<file path="src/rtl/seq_restoring_divider_pkg.sv">
// Shared types and constants for the sequential restoring divider.
package div_pkg;

  typedef enum logic [1:0] {
    IDLE = 2'd0,
    RUN  = 2'd1,
    DONE = 2'd2
  } div_state_t;

  localparam int DW_DEF = 8;
  localparam int VW_DEF = 4;

  function automatic int cnt_w(input int dw);
    return (dw > 1) ? $clog2(dw) : 1;
  endfunction

endpackage

</file>
<file path="src/rtl/seq_restoring_divider_if.sv">
// Start/busy/done handshake plus operand and result buses of the divider.
interface seq_restoring_divider_if
  import div_pkg::*;
#(
  parameter int DW = DW_DEF,
  parameter int VW = VW_DEF
);

  logic          start;
  logic [DW-1:0] dividend;
  logic [VW-1:0] divisor;
  logic          busy;
  logic          done;
  logic [DW-1:0] quotient;
  logic [VW-1:0] remainder;
  logic          div_by_zero;

  modport master (
    output start,
    output dividend,
    output divisor,
    input  busy,
    input  done,
    input  quotient,
    input  remainder,
    input  div_by_zero
  );

  modport slave (
    input  start,
    input  dividend,
    input  divisor,
    output busy,
    output done,
    output quotient,
    output remainder,
    output div_by_zero
  );

endinterface

</file>
<file path="src/rtl/seq_restoring_divider_step.sv">
// One combinational restoring-division stage: shift in a dividend bit, trial-subtract.
module div_step #(
  parameter int VW = 4
) (
  input  logic [VW-1:0] i_rem,
  input  logic          i_bit,
  input  logic [VW-1:0] i_div,
  output logic [VW-1:0] o_rem,
  output logic          o_qbit
);

  logic [VW:0] w_trial;
  logic [VW:0] w_div_ext;

  assign w_trial   = {i_rem, i_bit};
  assign w_div_ext = {1'b0, i_div};

  // The incoming remainder is below the divisor, so trial-divisor always fits in VW bits.
  always_comb begin
    o_qbit = 1'b0;
    o_rem  = i_rem;
    if (w_trial >= w_div_ext) begin
      o_qbit = 1'b1;
      o_rem  = VW'(w_trial - w_div_ext);
    end else begin
      o_rem  = w_trial[VW-1:0];
    end
  end

endmodule

</file>
<file path="src/rtl/seq_restoring_divider.sv">
// Sequential unsigned restoring divider: one quotient bit per cycle, start/busy/done handshake.
module seq_restoring_divider
  import div_pkg::*;
#(
  parameter int DW = DW_DEF,
  parameter int VW = VW_DEF
) (
  input logic                     clk,
  input logic                     rst_n,
  seq_restoring_divider_if.slave  bus
);

  localparam int CW = cnt_w(DW);

  div_state_t    r_state;
  div_state_t    w_next;

  // Partial remainder top bit is provably zero after every step, so only VW bits are kept.
  logic [VW-1:0] r_rem;
  logic [DW-1:0] r_q;
  logic [VW-1:0] r_div;
  logic [CW-1:0] r_cnt;
  logic [DW-1:0] r_quot;
  logic [VW-1:0] r_remo;
  logic          r_dbz;

  logic          w_accept;
  logic          w_div_zero;
  logic          w_last;
  logic [VW-1:0] w_rem;
  logic          w_qbit;

  assign w_accept   = ((r_state == IDLE) || (r_state == DONE)) && bus.start;
  assign w_div_zero = (bus.divisor == '0);
  assign w_last     = (r_cnt == '0);

  div_step #(
    .VW(VW)
  ) u_step (
    .i_rem (r_rem),
    .i_bit (r_q[DW-1]),
    .i_div (r_div),
    .o_rem (w_rem),
    .o_qbit(w_qbit)
  );

  always_ff @(posedge clk or negedge rst_n) begin
    if (!rst_n) r_state <= IDLE;
    else        r_state <= w_next;
  end

  always_comb begin
    w_next = r_state;
    case (r_state)
      IDLE: begin
        if (w_accept) w_next = w_div_zero ? DONE : RUN;
      end
      RUN: begin
        if (w_last) w_next = DONE;
      end
      DONE: begin
        if (w_accept) w_next = w_div_zero ? DONE : RUN;
        else          w_next = IDLE;
      end
      default: w_next = IDLE;
    endcase
  end

  always_ff @(posedge clk or negedge rst_n) begin
    if (!rst_n) begin
      r_rem  <= '0;
      r_q    <= '0;
      r_div  <= '0;
      r_cnt  <= '0;
      r_quot <= '0;
      r_remo <= '0;
      r_dbz  <= 1'b0;
    end else if (w_accept) begin
      r_div <= bus.divisor;
      if (w_div_zero) begin
        r_quot <= '1;
        r_remo <= '0;
        r_dbz  <= 1'b1;
      end else begin
        r_rem <= '0;
        r_q   <= bus.dividend;
        r_cnt <= CW'(DW - 1);
        r_dbz <= 1'b0;
      end
    end else if (r_state == RUN) begin
      r_rem <= w_rem;
      r_q   <= {r_q[DW-2:0], w_qbit};
      // The final step's result goes straight to the output registers.
      if (w_last) begin
        r_quot <= {r_q[DW-2:0], w_qbit};
        r_remo <= w_rem;
      end else begin
        r_cnt <= r_cnt - 1'b1;
      end
    end
  end

  assign bus.busy        = (r_state == RUN);
  assign bus.done        = (r_state == DONE);
  assign bus.quotient    = r_quot;
  assign bus.remainder   = r_remo;
  assign bus.div_by_zero = r_dbz;

endmodule
</file>
<file path="src/flat_wrapper.sv">
// flat-port wrapper written by rule: the top's interface ports become plain ports
module seq_restoring_divider_flat import div_pkg::*;
#(
  parameter int DW = DW_DEF,
  parameter int VW = VW_DEF
)
  (clk, rst_n, bus_start, bus_dividend, bus_divisor, bus_busy, bus_done, bus_quotient, bus_remainder, bus_div_by_zero);
  seq_restoring_divider_if #(.DW(DW), .VW(VW)) bus_i ();
  input logic clk;
  input logic rst_n;
  input wire logic [$bits(bus_i.start)-1:0] bus_start;
  input wire logic [$bits(bus_i.dividend)-1:0] bus_dividend;
  input wire logic [$bits(bus_i.divisor)-1:0] bus_divisor;
  output wire logic [$bits(bus_i.busy)-1:0] bus_busy;
  output wire logic [$bits(bus_i.done)-1:0] bus_done;
  output wire logic [$bits(bus_i.quotient)-1:0] bus_quotient;
  output wire logic [$bits(bus_i.remainder)-1:0] bus_remainder;
  output wire logic [$bits(bus_i.div_by_zero)-1:0] bus_div_by_zero;
  assign bus_i.start = bus_start;
  assign bus_i.dividend = bus_dividend;
  assign bus_i.divisor = bus_divisor;
  assign bus_busy = bus_i.busy;
  assign bus_done = bus_i.done;
  assign bus_quotient = bus_i.quotient;
  assign bus_remainder = bus_i.remainder;
  assign bus_div_by_zero = bus_i.div_by_zero;
  seq_restoring_divider #(.DW(DW), .VW(VW)) u_core (.clk(clk), .rst_n(rst_n), .bus(bus_i));
endmodule
</file>
<file path="config.mk">
export PLATFORM = ihp-sg13g2
export DESIGN_NAME = seq_restoring_divider_flat
export DESIGN_NICKNAME = d
export VERILOG_FILES = /design/src/rtl/seq_restoring_divider_pkg.sv /design/src/rtl/seq_restoring_divider_if.sv /design/src/rtl/seq_restoring_divider_step.sv /design/src/rtl/seq_restoring_divider.sv /design/src/flat_wrapper.sv
export SDC_FILE = /design/constraint.sdc
export NUM_CORES = 1
export LEC_CHECK = 0
export ABC_AREA = 1
export BUFFER_PORTS_ARGS = -buffer_cell sg13g2_buf_2
export CAP_MARGIN = 20
export CORE_UTILIZATION = 56
export CTS_CLUSTER_SIZE = 7
export DETAILED_ROUTE_END_ITERATION = 7
export PLACE_DENSITY = 0.89
export SYNTH_ARGS = -nofsm -noshare
export SYNTH_HDL_FRONTEND = slang
export SYNTH_HIERARCHICAL = 1
export SYNTH_SLANG_ARGS = --single-unit
</file>
<file path="constraint.sdc">
create_clock -name clk -period 1.5 [get_ports clk]
set_input_delay 0.45 -clock clk [delete_from_list [all_inputs] [get_ports clk]]
set_output_delay 0.45 -clock clk [all_outputs]
set_load 0.02 [all_outputs]
</file>
Yosys cells after proc, flatten, opt, wreduce, memory -nomap -nowiden
Cells that the tools add are included.
W data, S select, Z words.
- multipliers: 0
- magnitude comparators: 1
- reductions and logical operators: 11
- mux-type cells: 26
- divide/modulo/power cells: 0
- shift operators: 0
- equal/unequal tests: 7
- bitwise logic cells: 0
- add/subtract/negate cells: 2
- operators with widths (kind ; count):
    $mux W8 ; 7
    $mux W4 ; 8
    $mux W3 ; 4
    $mux W2 ; 4
    $ne A2 B1 Y1 const B ; 3
    $pmux W2 S3 ; 1
    $reduce_and A3 Y1 ; 2
    $ge A5 B4 Y1 ; 1
    $logic_not A4 Y1 ; 1
    $ne A2 B2 Y1 const B ; 2
    $reduce_and A2 Y1 ; 2
    $reduce_bool A2 Y1 ; 2
    $sub A4 B4 Y4 ; 1
    $logic_not A3 Y1 ; 1
    $sub A3 B1 Y3 const B ; 1
    $eq A2 B1 Y1 const B ; 1
    $eq A2 B2 Y1 const B ; 1
    $logic_not A2 Y1 ; 1
    $mux W1 ; 2
    $logic_and A1 B1 Y1 ; 1
    $logic_or A1 B1 Y1 ; 1
- bits of input ports: 15
- bits in registers: 34
- memories: 0
- bits in latches: 0
- output and inout port bits: 15
- memory bits (writable): 0
- bits in read-only memories: 0
- word-level logic and storage cells: 55

Depth between registers and ports, before layout
Gate-level depths: netlist (run 1).
- word-level depth: 5
- mapped depth: 13
- depth with buffers taken out: 13

Modules after synthesis
The synthesis (run 1) kept the hierarchy.
- by module, submodules not included (module ; cells each ; sequential area each (um2) ; area each (um2) ; instances):
    seq_restoring_divider ; 177 ; 1665.6 ; 2864.9 ; 1
    div_step ; 30 ; 0.0 ; 275.8 ; 1

Worst setup path before layout (run 1)
Ideal clock, no wire load.
- kind: input-to-reg
- from: in bus_start
- to: reg u_core.r_quot[0] (netlist: u_core/bus.quotient[0])
- cell stages on the path: 7
- buffers on the path: 1
- path slack: 0.412 ns
- setup time: 0.118 ns
- data required time: 1.382 ns
- arrival time: 0.970 ns
- cells stage by stage: inv_2 nor2_2 nand3_1 nand2_2 buf_8 nand3_1 nand2_1
- word-level cells in the longest chain between the ends: 3
- elaborated cells between the ends (all ways): 6
- RTL lines (element ; line ; RTL):
    start, declared ; flat_wrapper.sv:11 ; input wire logic [$bits(bus_i.start)-1:0] bus_start;
    $logic_and A1 B1 Y1 (*) ; seq_restoring_divider.sv:33 ; assign w_accept = ((r_state == IDLE) || (r_state == DONE)) && bus.start;
    $ne A2 B2 Y1 (no line) or $reduce_bool A2 Y1 (tied branches) ; - ;
    $reduce_and A3 Y1 (no line) ; - ;
    end signal, assigned ; seq_restoring_divider.sv:95 ; r_quot <= {r_q[DW-2:0], w_qbit};
    end, declared ; seq_restoring_divider.sv:23 ; logic [DW-1:0] r_quot;
Every way passes the cells marked *; elsewhere a longest branch is shown, timed or not.
A chain may end at the register's enable or synchronous reset.

Worst setup path after layout (run 1)
- from: reg u_core.r_q[7]
- to: reg u_core.r_remo[0] (netlist: u_core/bus.remainder[0])
- word-level cells in the longest chain between the ends: 5
- elaborated cells between the ends (all ways): 6
- RTL lines (element ; line ; RTL):
    start, declared ; seq_restoring_divider.sv:20 ; logic [DW-1:0] r_q;
    start signal, assigned ; seq_restoring_divider.sv:86 ; r_q <= bus.dividend;
    start signal, assigned ; seq_restoring_divider.sv:92 ; r_q <= {r_q[DW-2:0], w_qbit};
    $sub A4 B4 Y4 or $ge A5 B4 Y1 (tied branches) ; seq_restoring_divider_step.sv:24, seq_restoring_divider_step.sv:22 ;
    $mux W4 (*) ; seq_restoring_divider_step.sv:22 ; if (w_trial >= w_div_ext) begin
    via u_core.w_rem[0] ; seq_restoring_divider.sv:30 ; logic [VW-1:0] w_rem;
    $mux W4 (*) ; seq_restoring_divider.sv:94 ; if (w_last) begin
    $mux W4 (*) ; seq_restoring_divider.sv:90 ; end else if (r_state == RUN) begin
    $mux W4 (*) ; seq_restoring_divider.sv:78 ; end else if (w_accept) begin
    end signal, assigned ; seq_restoring_divider.sv:96 ; r_remo <= w_rem;
    end, declared ; seq_restoring_divider.sv:24 ; logic [VW-1:0] r_remo;
The timed path passes the listed nets; every way through them passes the cells marked *. The select of a mux whose other input is x is not followed.

==> metrics.csv, run 1 <==
metric;value;unit
place.gp.congestion;0.463;
areaGrowthSynthToFinish;14.7;%
path_clk_slew;0.04;ns
dieArea;12100;µm²
rsz0062_at_grt;false;
cts_setup_buffers;0;
diodes;0;
synth_compound_area_frac;0.0809;
setup_tns;0;ns
drt-total-wl;5130;µm
post_cts_resize_count;0;
htreeDepth;3;
viasPerCell;5.52;
switchingPower;1220;µW
synth_ff_type;dfrbpq_1;
n_fill_cell;267;
cts_buffers;9;
skew;0.00446;ns
grt_start_max_net_pins;9;
antenna_found_initial;0;
synth_common_cells;nand2_1 (49), dfrbpq_1 (34), o21ai_1 (22);
drv_fanout;0;
drtAntennaViolNets;0;
ys_seq_area_frac;0.530;
synth_nets;222;
drtPass1Iterations;4;
syn_inst;207;
run_status;completed;
grt.total_usage;0.0635;
combinationalPowerShare;0.379;
power.internal;2610;µW
synth_comb_area_leader;simple AND/OR/NAND/NOR gates;
synthSimpleGateAreaFrac;0.277;
p_total;3830;µW
insertion_delay;0.21;ns
synth_top_area_frac;0.530;
clk_path_buf_depth;2;
start_kind;register;
irDropWorstVdd;0.0153;V
clkPwrFrac;0.114;
synthXorXnorAreaFrac;0.0185;
power.density;1060;nW/µm²
cp.arrival;1.40;ns
crit_chain;nor2_2 -> o21ai_1 -> nand2_1 -> nand2_2 -> nand2_2 -> nand2_2 -> nand3_1 -> nand2_1 -> nor2b_1 -> nand3_1 -> nand2_1;
cts_num_sinks;34;
seqPwrFrac;0.507;
synth.area.top_cells;dfrbpq_1 (53%), nand2_1 (11%), o21ai_1 (6.4%), nand3_1 (4.6%), inv_1 (3.5%);
ys_types;18;
ctsHoldBuffers;0;
layout-drive-gt1-share;0.229;
switching_share;0.318;
slew_viol_final;0;
hold_violations;0;
clock.fmax;769;MHz
cts_root_buf;buf_4;
ys_warn_count;5;
initial_core_util;0.588;
worstSetupStartpoint;u_core/r_q[7];
die_w;110;µm
hold_start;u_core/bus.quotient[0];
path_delay_family;simple AND/OR/NAND/NOR gates;
ios;30;
critPathBufInv;0;
gr-total-overflow;0;
fp.dieH;110;µm
slowest_delay;0.23;ns
yosys.cell_count.top_type;nand2_1;
yosysTopAreaCell;dfrbpq_1;
port_buffers;29;
hold_class;register to register;
finalNonFillerCells;258;
grt_pass1_wl;8510;µm
tritoncts;built;
synthMuxAreaShare;0.0231;
taps;0;
drv_cap;0;
r2r_start;u_core/r_q[7];
relSlewSlack;0.906;
ys_ff_latch;34;
wl_per_cell;19.9;µm
synth_area;3140;µm²
drt_iter0_markers;147;
critPathKind;register to register;
critPathSlowestCell;dfrbpq_1;
worstPathRequired;1.60;ns
core;5340;µm²
setup_viol;0;
dp_cells;243;
row_count;19;
worstSetupEndpointType;register;
synth.avg_cell_area;15.2;µm²
leakagePower;0.129;µW
fin_crit_sh;0.867;
hpwlAfterDp;4080;µm
drc;0;
nNetsFinal;269;
vias;1425;
worst-path-max-fanout;7;
post-route-min-period;1.30;ns
grt_pass1_vias;1450;
tightest_slew;0.235;ns
## cells by family after synthesis
logic type,count (synthesis)
AOI/OAI and AO/OA,28
xor gates and xnor gates,4
buffers and inverters,31
DFF,34
muxes,4
and+or+nand+nor,106
## registers in the layout (all words and copies together), names as in the netlist
name	flops
u_core/bus.remainder	4
u_core/bus.div_by_zero	1
u_core/bus.quotient	8
u_core/r_cnt	3
u_core/r_state	2
u_core/r_div	4
u_core/r_rem	4
u_core/r_q	8
## cell type report
cell class / instances / area [µm²] / area share
timing repair buffer: 43 / 381 / 0.106
inverter: 24 / 138 / 0.0383
clock inverter: 6 / 32.7 / 0.00907
multi-input combinational: 142 / 1250 / 0.348
sequential: 34 / 1670 / 0.462
clock buffer: 9 / 131 / 0.0363
## power groups by stage
stage | Combinational [µW] | Sequential (µW) | Clock, µW
3_5_place_dp | 1430 | 1960 | 0
5_1_grt | 1640 | 1970 | 482
2_1_floorplan | 1020 | 1990 | 0
3_3_place_gp | 1390 | 1940 | 0
6_report | 1450 | 1940 | 437
4_1_cts | 1450 | 1940 | 448
## through the flow
step | cell area, µm² | setup slack (ns) | util | hold WS, ns
6_report | 3600 | 0.200 | 0.674 | 0.286
5_1_grt | 3600 | 0.0412 | 0.674 | 0.305
4_1_cts | 3600 | 0.230 | 0.674 | 0.289
3_5_place_dp | 3440 | 0.130 | 0.643 | 0.277
3_3_place_gp | 3440 | 0.161 | 0.643 | 0.276
2_1_floorplan | 3140 | 0.412 | - | 0.280
## worst paths after layout
kind | endpoint | slack (ns) | depth (start not counted)
worst min register to register | u_core/bus.quotient[0] | 0.29 | 2
min in group asynchronous | u_core/r_q[1] | 0.47 | 1
max in group asynchronous | u_core/r_div[0] | 0.66 | 3
worst min-delay path | u_core/bus.quotient[0] | 0.29 | 2
worst max-delay path | u_core/bus.remainder[0] | 0.20 | 11
worst max register to register | u_core/bus.remainder[0] | 0.20 | 11
## per-layer routing
metal	routed length (µm)	GRT usage	vias up
Metal5	19	0	-
Metal4	102	0	2
Metal3	2220	0.0920	26
Metal2	2790	0.173	618
Metal1	-	-	779
## worst register-to-register path, delay by kind of cell, from the launching register on
| family | cells | stage delay [ns] |
|---|---|---|
| AOI/OAI and AO/OA | 1 | 0.17 |
| DFF | 1 | 0.23 |
| and+or+nand+nor | 10 | 0.79 |
## cells in the final DEF, fill, tap and decap left out
cell type   n
nand3_1    16
nor2_2      4
inv_2       4
nor2_1     13
buf_2      34
dfrbpq_1   34
o21ai_1    22
nor3_1      1
inv_1      26
mux2_1      4
nand2_1    49
buf_1       8
nand2_2     7
nor2b_1     6
nand2b_1   10
buf_4      10
xnor2_1     4
a21oi_1     6
Power figures use the tool's default switching activity.
==> run 2: changes to the inputs <==
--- a/config.mk
+++ b/config.mk
@@ -8,10 +8,14 @@
 export ABC_AREA = 1
 export BUFFER_PORTS_ARGS = -buffer_cell sg13g2_buf_2
 export CAP_MARGIN = 20
-export CORE_UTILIZATION = 56
+export CELL_PAD_IN_SITES_DETAIL_PLACEMENT = 0
+export CELL_PAD_IN_SITES_GLOBAL_PLACEMENT = 1
+export CORE_UTILIZATION = 44
+export CTS_CLUSTER_DIAMETER = 150
 export CTS_CLUSTER_SIZE = 7
 export DETAILED_ROUTE_END_ITERATION = 7
 export PLACE_DENSITY = 0.89
+export REMOVE_ABC_BUFFERS = 1
 export SYNTH_ARGS = -nofsm -noshare
 export SYNTH_HDL_FRONTEND = slang
 export SYNTH_HIERARCHICAL = 1
==> run 2 against run 1 <==
Against the previous run:
- sequential cell count did not move
- final area rose by 0.81%
- clock power rose by 4.8%
- maximum frequency rose by 3.2%
- worst hold slack improved by 0.0041 ns
- wire length rose by 4.3%
- power fell by 0.48%
- critical path depth did not move
- combinational power barely moved
- critical path type unchanged
- largest cell class unchanged
- largest power group unchanged
- highest routed layer is now Metal4
==> metrics.csv, run 2 (synthesis gave the netlist of run 1 again) <==
metric;value;unit;change
hold_class;register to register;;unchanged
layout_common_cells;nand2_1 (49), dfrbpq_1 (34), buf_2 (30), inv_1 (26), o21ai_1 (22);;was nand2_1 (49), buf_2 (34), dfrbpq_1 (34), inv_1 (26), o21ai_1 (22)
min_delay_path_depth;2;;unchanged
taps;0;;unchanged
grt.total_usage;0.0564;;was 0.0635
drc;0;;unchanged
layout_commonest_cell;nand2_1;;unchanged
nNetsFinal;274;;was 269
worstSetupEndpointType;register;;unchanged
path_clk_slew;0.04;ns;about the same
diodes;0;;unchanged
drtAntennaViolNets;0;;unchanged
grt_pass1_vias;1462;;was 1450
antenna_found_initial;0;;unchanged
power.density;1050;nW/µm²;was 1060 nW/µm²
initial_core_util;0.471;;was 0.588
r2r_start;u_core/r_q[7];;unchanged
skew;0.00363;ns;was 0.00446 ns
die_w;119;µm;was 110 µm
final_cell_area;3630;µm²;was 3600 µm²
tightest_slew;0.220;ns;was 0.235 ns
drt-total-wl;5350;µm;was 5130 µm
wl_per_cell;20.4;µm;was 19.9 µm
cp.arrival;1.36;ns;was 1.40 ns
slew_viol_final;0;;unchanged
clock.fmax;794;MHz;was 769 MHz
port_buffers;29;;unchanged
ctsHoldBuffers;0;;unchanged
cts_buffers;9;;unchanged
critPathKind;register to register;;unchanged
viasPerCell;5.36;;was 5.52
drtPass1Iterations;4;;unchanged
rsz0062_at_grt;false;;unchanged
fin_crit_sh;0.840;;was 0.867
hold_start;u_core/bus.quotient[6];;was u_core/bus.quotient[0]
cts_num_sinks;34;;unchanged
vias;1410;;was 1425
worstPathRequired;1.60;ns;about the same
post_cts_resize_count;0;;unchanged
min_to;u_core/bus.quotient[6];;was u_core/bus.quotient[0]
irDropWorstVdd;0.00811;V;was 0.0153 V
tritoncts;built;;unchanged
dpl_cell_area;3470;µm²;was 3440 µm²
cts_root_buf;buf_4;;unchanged
n_fill_cell;404;;was 267
drv_cap;0;;unchanged
setup_viol;0;;unchanged
start_kind;register;;unchanged
hold_violations;0;;unchanged
setup_tns;0;ns;unchanged
core;6670;µm²;was 5340 µm²
clk_path_buf_depth;2;;unchanged
r2r_cells;11;;unchanged
post-route-min-period;1.26;ns;was 1.30 ns
worst-path-max-fanout;7;;unchanged
gr-total-overflow;0;;unchanged
drv_fanout;0;;unchanged
hpwlAfterDp;4200;µm;was 4080 µm
grt_start_max_net_pins;9;;unchanged
row_count;21;;was 19
grt_pass1_wl;8810;µm;was 8510 µm
dieArea;14300;µm²;was 12100 µm²
layout-drive-gt1-share;0.209;;was 0.229
cts_setup_buffers;0;;unchanged
r2r_end;u_core/bus.remainder[0];;unchanged
insertion_delay;0.22;ns;was 0.21 ns
relSlewSlack;0.912;;was 0.906
ios;30;;unchanged
leakagePower;0.203;µW;was 0.129 µW
fp.dieH;119;µm;was 110 µm
run_status;completed;;unchanged
htreeDepth;3;;unchanged
place.gp.congestion;0.467;;was 0.463
areaGrowthSynthToFinish;15.6;%;was 14.7%
drt_iter0_markers;53;;was 147
worstSetupStartpoint;u_core/r_q[7];;unchanged
r2r_slack;0.24;ns;was 0.20 ns
[run 2: critical path, cell delays in order (launching register included)]
cell      delay (ns)
dfrbpq_1        0.23
nor2_2          0.07
o21ai_1         0.15
nand2_1         0.09
nand2_2         0.05
nand2_2         0.06
nand2_2         0.08
nand3_1         0.08
nand2_1         0.06
nor2b_1         0.11
nand3_1         0.12
nand2_1         0.06
[run 2: how the worst max path moves through the flow]
stage                                         end  slack [ns]  depth (start not counted)
after global routing      u_core/bus.remainder[0]        0.09                         13
after CTS                 u_core/bus.remainder[1]        0.24                         11
after global placement              u_core/r_q[3]        0.15                          8
after floorplan            u_core/bus.quotient[0]        0.12                          5
after detailed placement            u_core/r_q[0]        0.16                          8
final                     u_core/bus.remainder[0]        0.24                         11
[run 2: metal layers]
| metal | up-vias | wire length [µm] | share of wire | GRT usage |
|---|---|---|---|---|
| Metal1 | 785 | - | - | - |
| Metal3 | 18 | 2310 | 0.43 | 0.0813 |
| Metal4 | 0 | 58 | 0.011 | 0 |
| Metal2 | 607 | 2980 | 0.56 | 0.153 |
| Metal5 | - | 0 | 0 | 0 |
[run 2: report_power, final]
group	internal, µW	total (µW)	switching (µW)
Combinational	589	1420	828
Clock	232	458	226
Sequential	1790	1940	148
[run 2: through the flow]
| stage | setup WS (ns) | power [µW] | cells | utilization | hold WS (ns) |
|---|---|---|---|---|---|
| after floorplan | 0.117 | 2950 | 200 | - | 0.280 |
| after global placement | 0.154 | 3340 | 248 | 0.520 | 0.277 |
| after detailed placement | 0.161 | 3380 | 248 | 0.520 | 0.277 |
| after CTS | 0.238 | 3840 | 263 | 0.544 | 0.291 |
| after global routing | 0.0897 | 4090 | 263 | 0.544 | 0.306 |
| final | 0.240 | 3810 | 263 | 0.544 | 0.290 |
[run 2: cell type report]
class | count | area [µm²] | area share
clock inverter | 6 | 32.7 | 0.00900
sequential | 34 | 1670 | 0.459
clock buffer | 9 | 131 | 0.0360
inverter | 24 | 138 | 0.0380
multi-input combinational | 142 | 1250 | 0.345
timing repair buffer | 48 | 410 | 0.113
==> run 3: changes to the inputs <==
--- a/config.mk
+++ b/config.mk
@@ -10,11 +10,11 @@
 export CAP_MARGIN = 20
 export CELL_PAD_IN_SITES_DETAIL_PLACEMENT = 0
 export CELL_PAD_IN_SITES_GLOBAL_PLACEMENT = 1
-export CORE_UTILIZATION = 44
+export CORE_UTILIZATION = 40
 export CTS_CLUSTER_DIAMETER = 150
 export CTS_CLUSTER_SIZE = 7
 export DETAILED_ROUTE_END_ITERATION = 7
-export PLACE_DENSITY = 0.89
+export PLACE_DENSITY = 0.85
 export REMOVE_ABC_BUFFERS = 1
 export SYNTH_ARGS = -nofsm -noshare
 export SYNTH_HDL_FRONTEND = slang
==> constraint.sdc (replaced) <==
create_clock -name clk -period 1.1 [get_ports clk]
set_input_delay 0.33 -clock clk [delete_from_list [all_inputs] [get_ports clk]]
set_output_delay 0.33 -clock clk [all_outputs]
set_load 0.02 [all_outputs]
==> run 3 against run 2 <==
Against the previous run:
- the run now ends with setup timing unresolved
- maximum frequency is 13% higher
- sequential power is 36% higher
- count of clock-buffer cells in the layout stayed put
- via count is 3.0% higher
- non-clock buffer count is 18 higher
- sequential cell count stayed put
- setup slack worse by 0.25 ns
- wire length is 3.1% higher
- global-route usage is 0.15 points lower
- critical path type unchanged
- critical endpoint is now u_core/r_q[0]
==> metrics.csv, run 3 (synthesis gave the netlist of run 1 again) <==
metric;value;unit;change
run_status;complete, but fails checks;;was completed
violations;setup timing;;
htreeDepth;3;;unchanged
leakagePower;0.254;µW;was 0.203 µW
post-route-min-period;1.11;ns;was 1.26 ns
drv_cap;0;;unchanged
clk_path_buf_depth;2;;unchanged
path_clk_slew;0.04;ns;about the same
finish.utilization;0.506;;was 0.544
ios;30;;unchanged
port_buffers;29;;unchanged
irDropWorstVdd;0.00873;V;was 0.00811 V
cpMostUsedCell;nand2_2;;
hpwlAfterDp;4200;µm;about the same
min_delay_path_depth;2;;unchanged
drtPass1Iterations;4;;unchanged
start_kind;register;;unchanged
place.gp.congestion;0.469;;was 0.467
antenna_found_initial;0;;unchanged
slowest_delay;0.20;ns;was 0.23 ns
ctsHoldBuffers;0;;unchanged
layout_common_cells;nand2_1 (45), buf_2 (35), dfrbpq_1 (31), inv_1 (26), buf_1 (23);;was nand2_1 (49), dfrbpq_1 (34), buf_2 (30), inv_1 (26), o21ai_1 (22)
drv_fanout;0;;unchanged
hold_violations;0;;unchanged
diodes;0;;unchanged
crit_chain;inv_4 -> nor2_2 -> o21ai_1 -> nand2_1 -> nand2_2 -> nand2_2 -> nand2_2 -> buf_1 -> nand2b_1 -> nor2b_2 -> nand2_2 -> o21ai_1;;was nor2_2 -> o21ai_1 -> nand2_1 -> nand2_2 -> nand2_2 -> nand2_2 -> nand3_1 -> nand2_1 -> nor2b_1 -> nand3_1 -> nand2_1
tightest_slew;0.167;ns;was 0.220 ns
rsz0062_at_grt;true;;was false
core;7680;µm²;was 6670 µm²
setup_tns;-0.0111;ns;was 0 ns
row_count;23;;was 21
clock.fmax;900;MHz;was 794 MHz
grt_start_max_net_pins;9;;unchanged
wl_metal3;2290;µm;was 2310 µm
nNetsFinal;292;;was 274
cts_num_sinks;34;;unchanged
layout_commonest_cell;nand2_1;;unchanged
cts_buffers;9;;unchanged
path_delay_family;simple AND/OR/NAND/NOR gates;;unchanged
cts_root_buf;buf_4;;unchanged
initial_core_util;0.409;;was 0.471
hold_class;register to register;;unchanged
worstSetupEndpointType;register;;unchanged
layout-drive-gt1-share;0.285;;was 0.209
worst-path-stages;12;;was 11
finalNonFillerCells;281;;was 263
r2r_cells;12;;was 11
drtAntennaViolNets;0;;unchanged
fin_crit_sh;1.01;;was 0.840
dr_wl_metal4;60;µm;was 58 µm
areaGrowthSynthToFinish;23.8;%;was 15.6%
setup_viol;1;;was 0
tritoncts;built;;unchanged
cp.arrival;1.21;ns;was 1.36 ns
skew;0.00312;ns;was 0.00363 ns
insertion_delay;0.23;ns;was 0.22 ns
wl_per_cell;19.6;µm;was 20.4 µm
grt_pass1_wl;9320;µm;was 8810 µm
critPathSlowestCell;dfrbpq_2;;was dfrbpq_1
grt.total_usage;0.0549;;was 0.0564
fp.dieH;124;µm;was 119 µm
dieArea;15300;µm²;was 14300 µm²
p_total;5680;µW;was 3810 µW
relSlewSlack;0.934;;was 0.912
finalWorstSetupSlack;-0.0111;ns;was 0.240 ns
worst-path-max-fanout;7;;unchanged
taps;0;;unchanged
critPathBufInv;2;;was 0
slew_viol_final;0;;unchanged
power.density;1460;nW/µm²;was 1050 nW/µm²
critPathKind;register to register;;unchanged
die_w;124;µm;was 119 µm
drc;0;;unchanged
dp_cells;264;;was 248
drt-total-wl;5520;µm;was 5350 µm
viasPerCell;5.17;;was 5.36
dp_slack;-0.0139;ns;was 0.161 ns
gr-total-overflow;0;;unchanged
grt_pass1_vias;1571;;was 1462
wirelength_metal2;3160;µm;was 2980 µm
drt_iter0_markers;97;;was 53
vias;1453;;was 1410
worstPathRequired;1.20;ns;was 1.60 ns
-- run 3: cell types whose count changed in the layout (fill, tap and decap cells not counted), sizes merged --
cell / previous run / this run
buf: 57 / 75
-- run 3: final cells by class --
type / count / area, µm²
clock buffers: 9 / 131
clock inverters: 6 / 32.7
fillers: 468 / 3790
inverters: 24 / 142
multi-input cells: 142 / 1290
flip-flops and latches: 34 / 1670
repair buffers: 66 / 619
-- run 3: timing repair --
| item | 4_1_cts | 5_1_grt |
|---|---|---|
| gates resized for setup | 3 | 12 |
| setup buffers | 1 | 1 |
| setup endpoints to repair | 4 | 9 |
| pin swaps | 5 | 7 |
-- run 3: worst paths after layout --
kind / from / slack [ns] / to
setup / recovery: u_core/r_div[1] / -0.01 / u_core/r_q[0]
hold / removal: u_core/bus.quotient[7] / 0.28 / u_core/bus.quotient[7]
setup reg to reg: u_core/r_div[1] / -0.01 / u_core/r_q[0]
hold reg to reg: u_core/bus.quotient[7] / 0.28 / u_core/bus.quotient[7]
max in group asynchronous: rst_n / 0.50 / u_core/bus.quotient[2]
min in group asynchronous: rst_n / 0.36 / u_core/bus.quotient[6]
-- run 3: through the flow --
step	hold WS, ns	instance area [µm²]
final	0.285	3890
after global routing	0.284	3890
after CTS	0.288	3830
after detailed placement	0.275	3650
after global placement	0.275	3650
after floorplan	0.280	3060
-- run 3: per-layer routing --
metal	GRT usage	up-vias	share of wire
Metal4	0.00185	0	0.011
Metal3	0.0837	10	0.42
Metal5	0	-	0
Metal1	-	819	-
Metal2	0.142	624	0.57
-- run 3: tightest hold or removal path, stage by stage, from the launching register on --
cell and delay (ns):
dfrbpq_1 0.18, nand2_1 0.04, nand2_1 0.04
-- run 3: report_power, final --
group | total [µW] | internal, µW | switching [µW]
combinational | 2410 | 1140 | 1270
clock | 632 | 316 | 316
sequential | 2630 | 2450 | 180
total | 5680 | 3910 | 1770
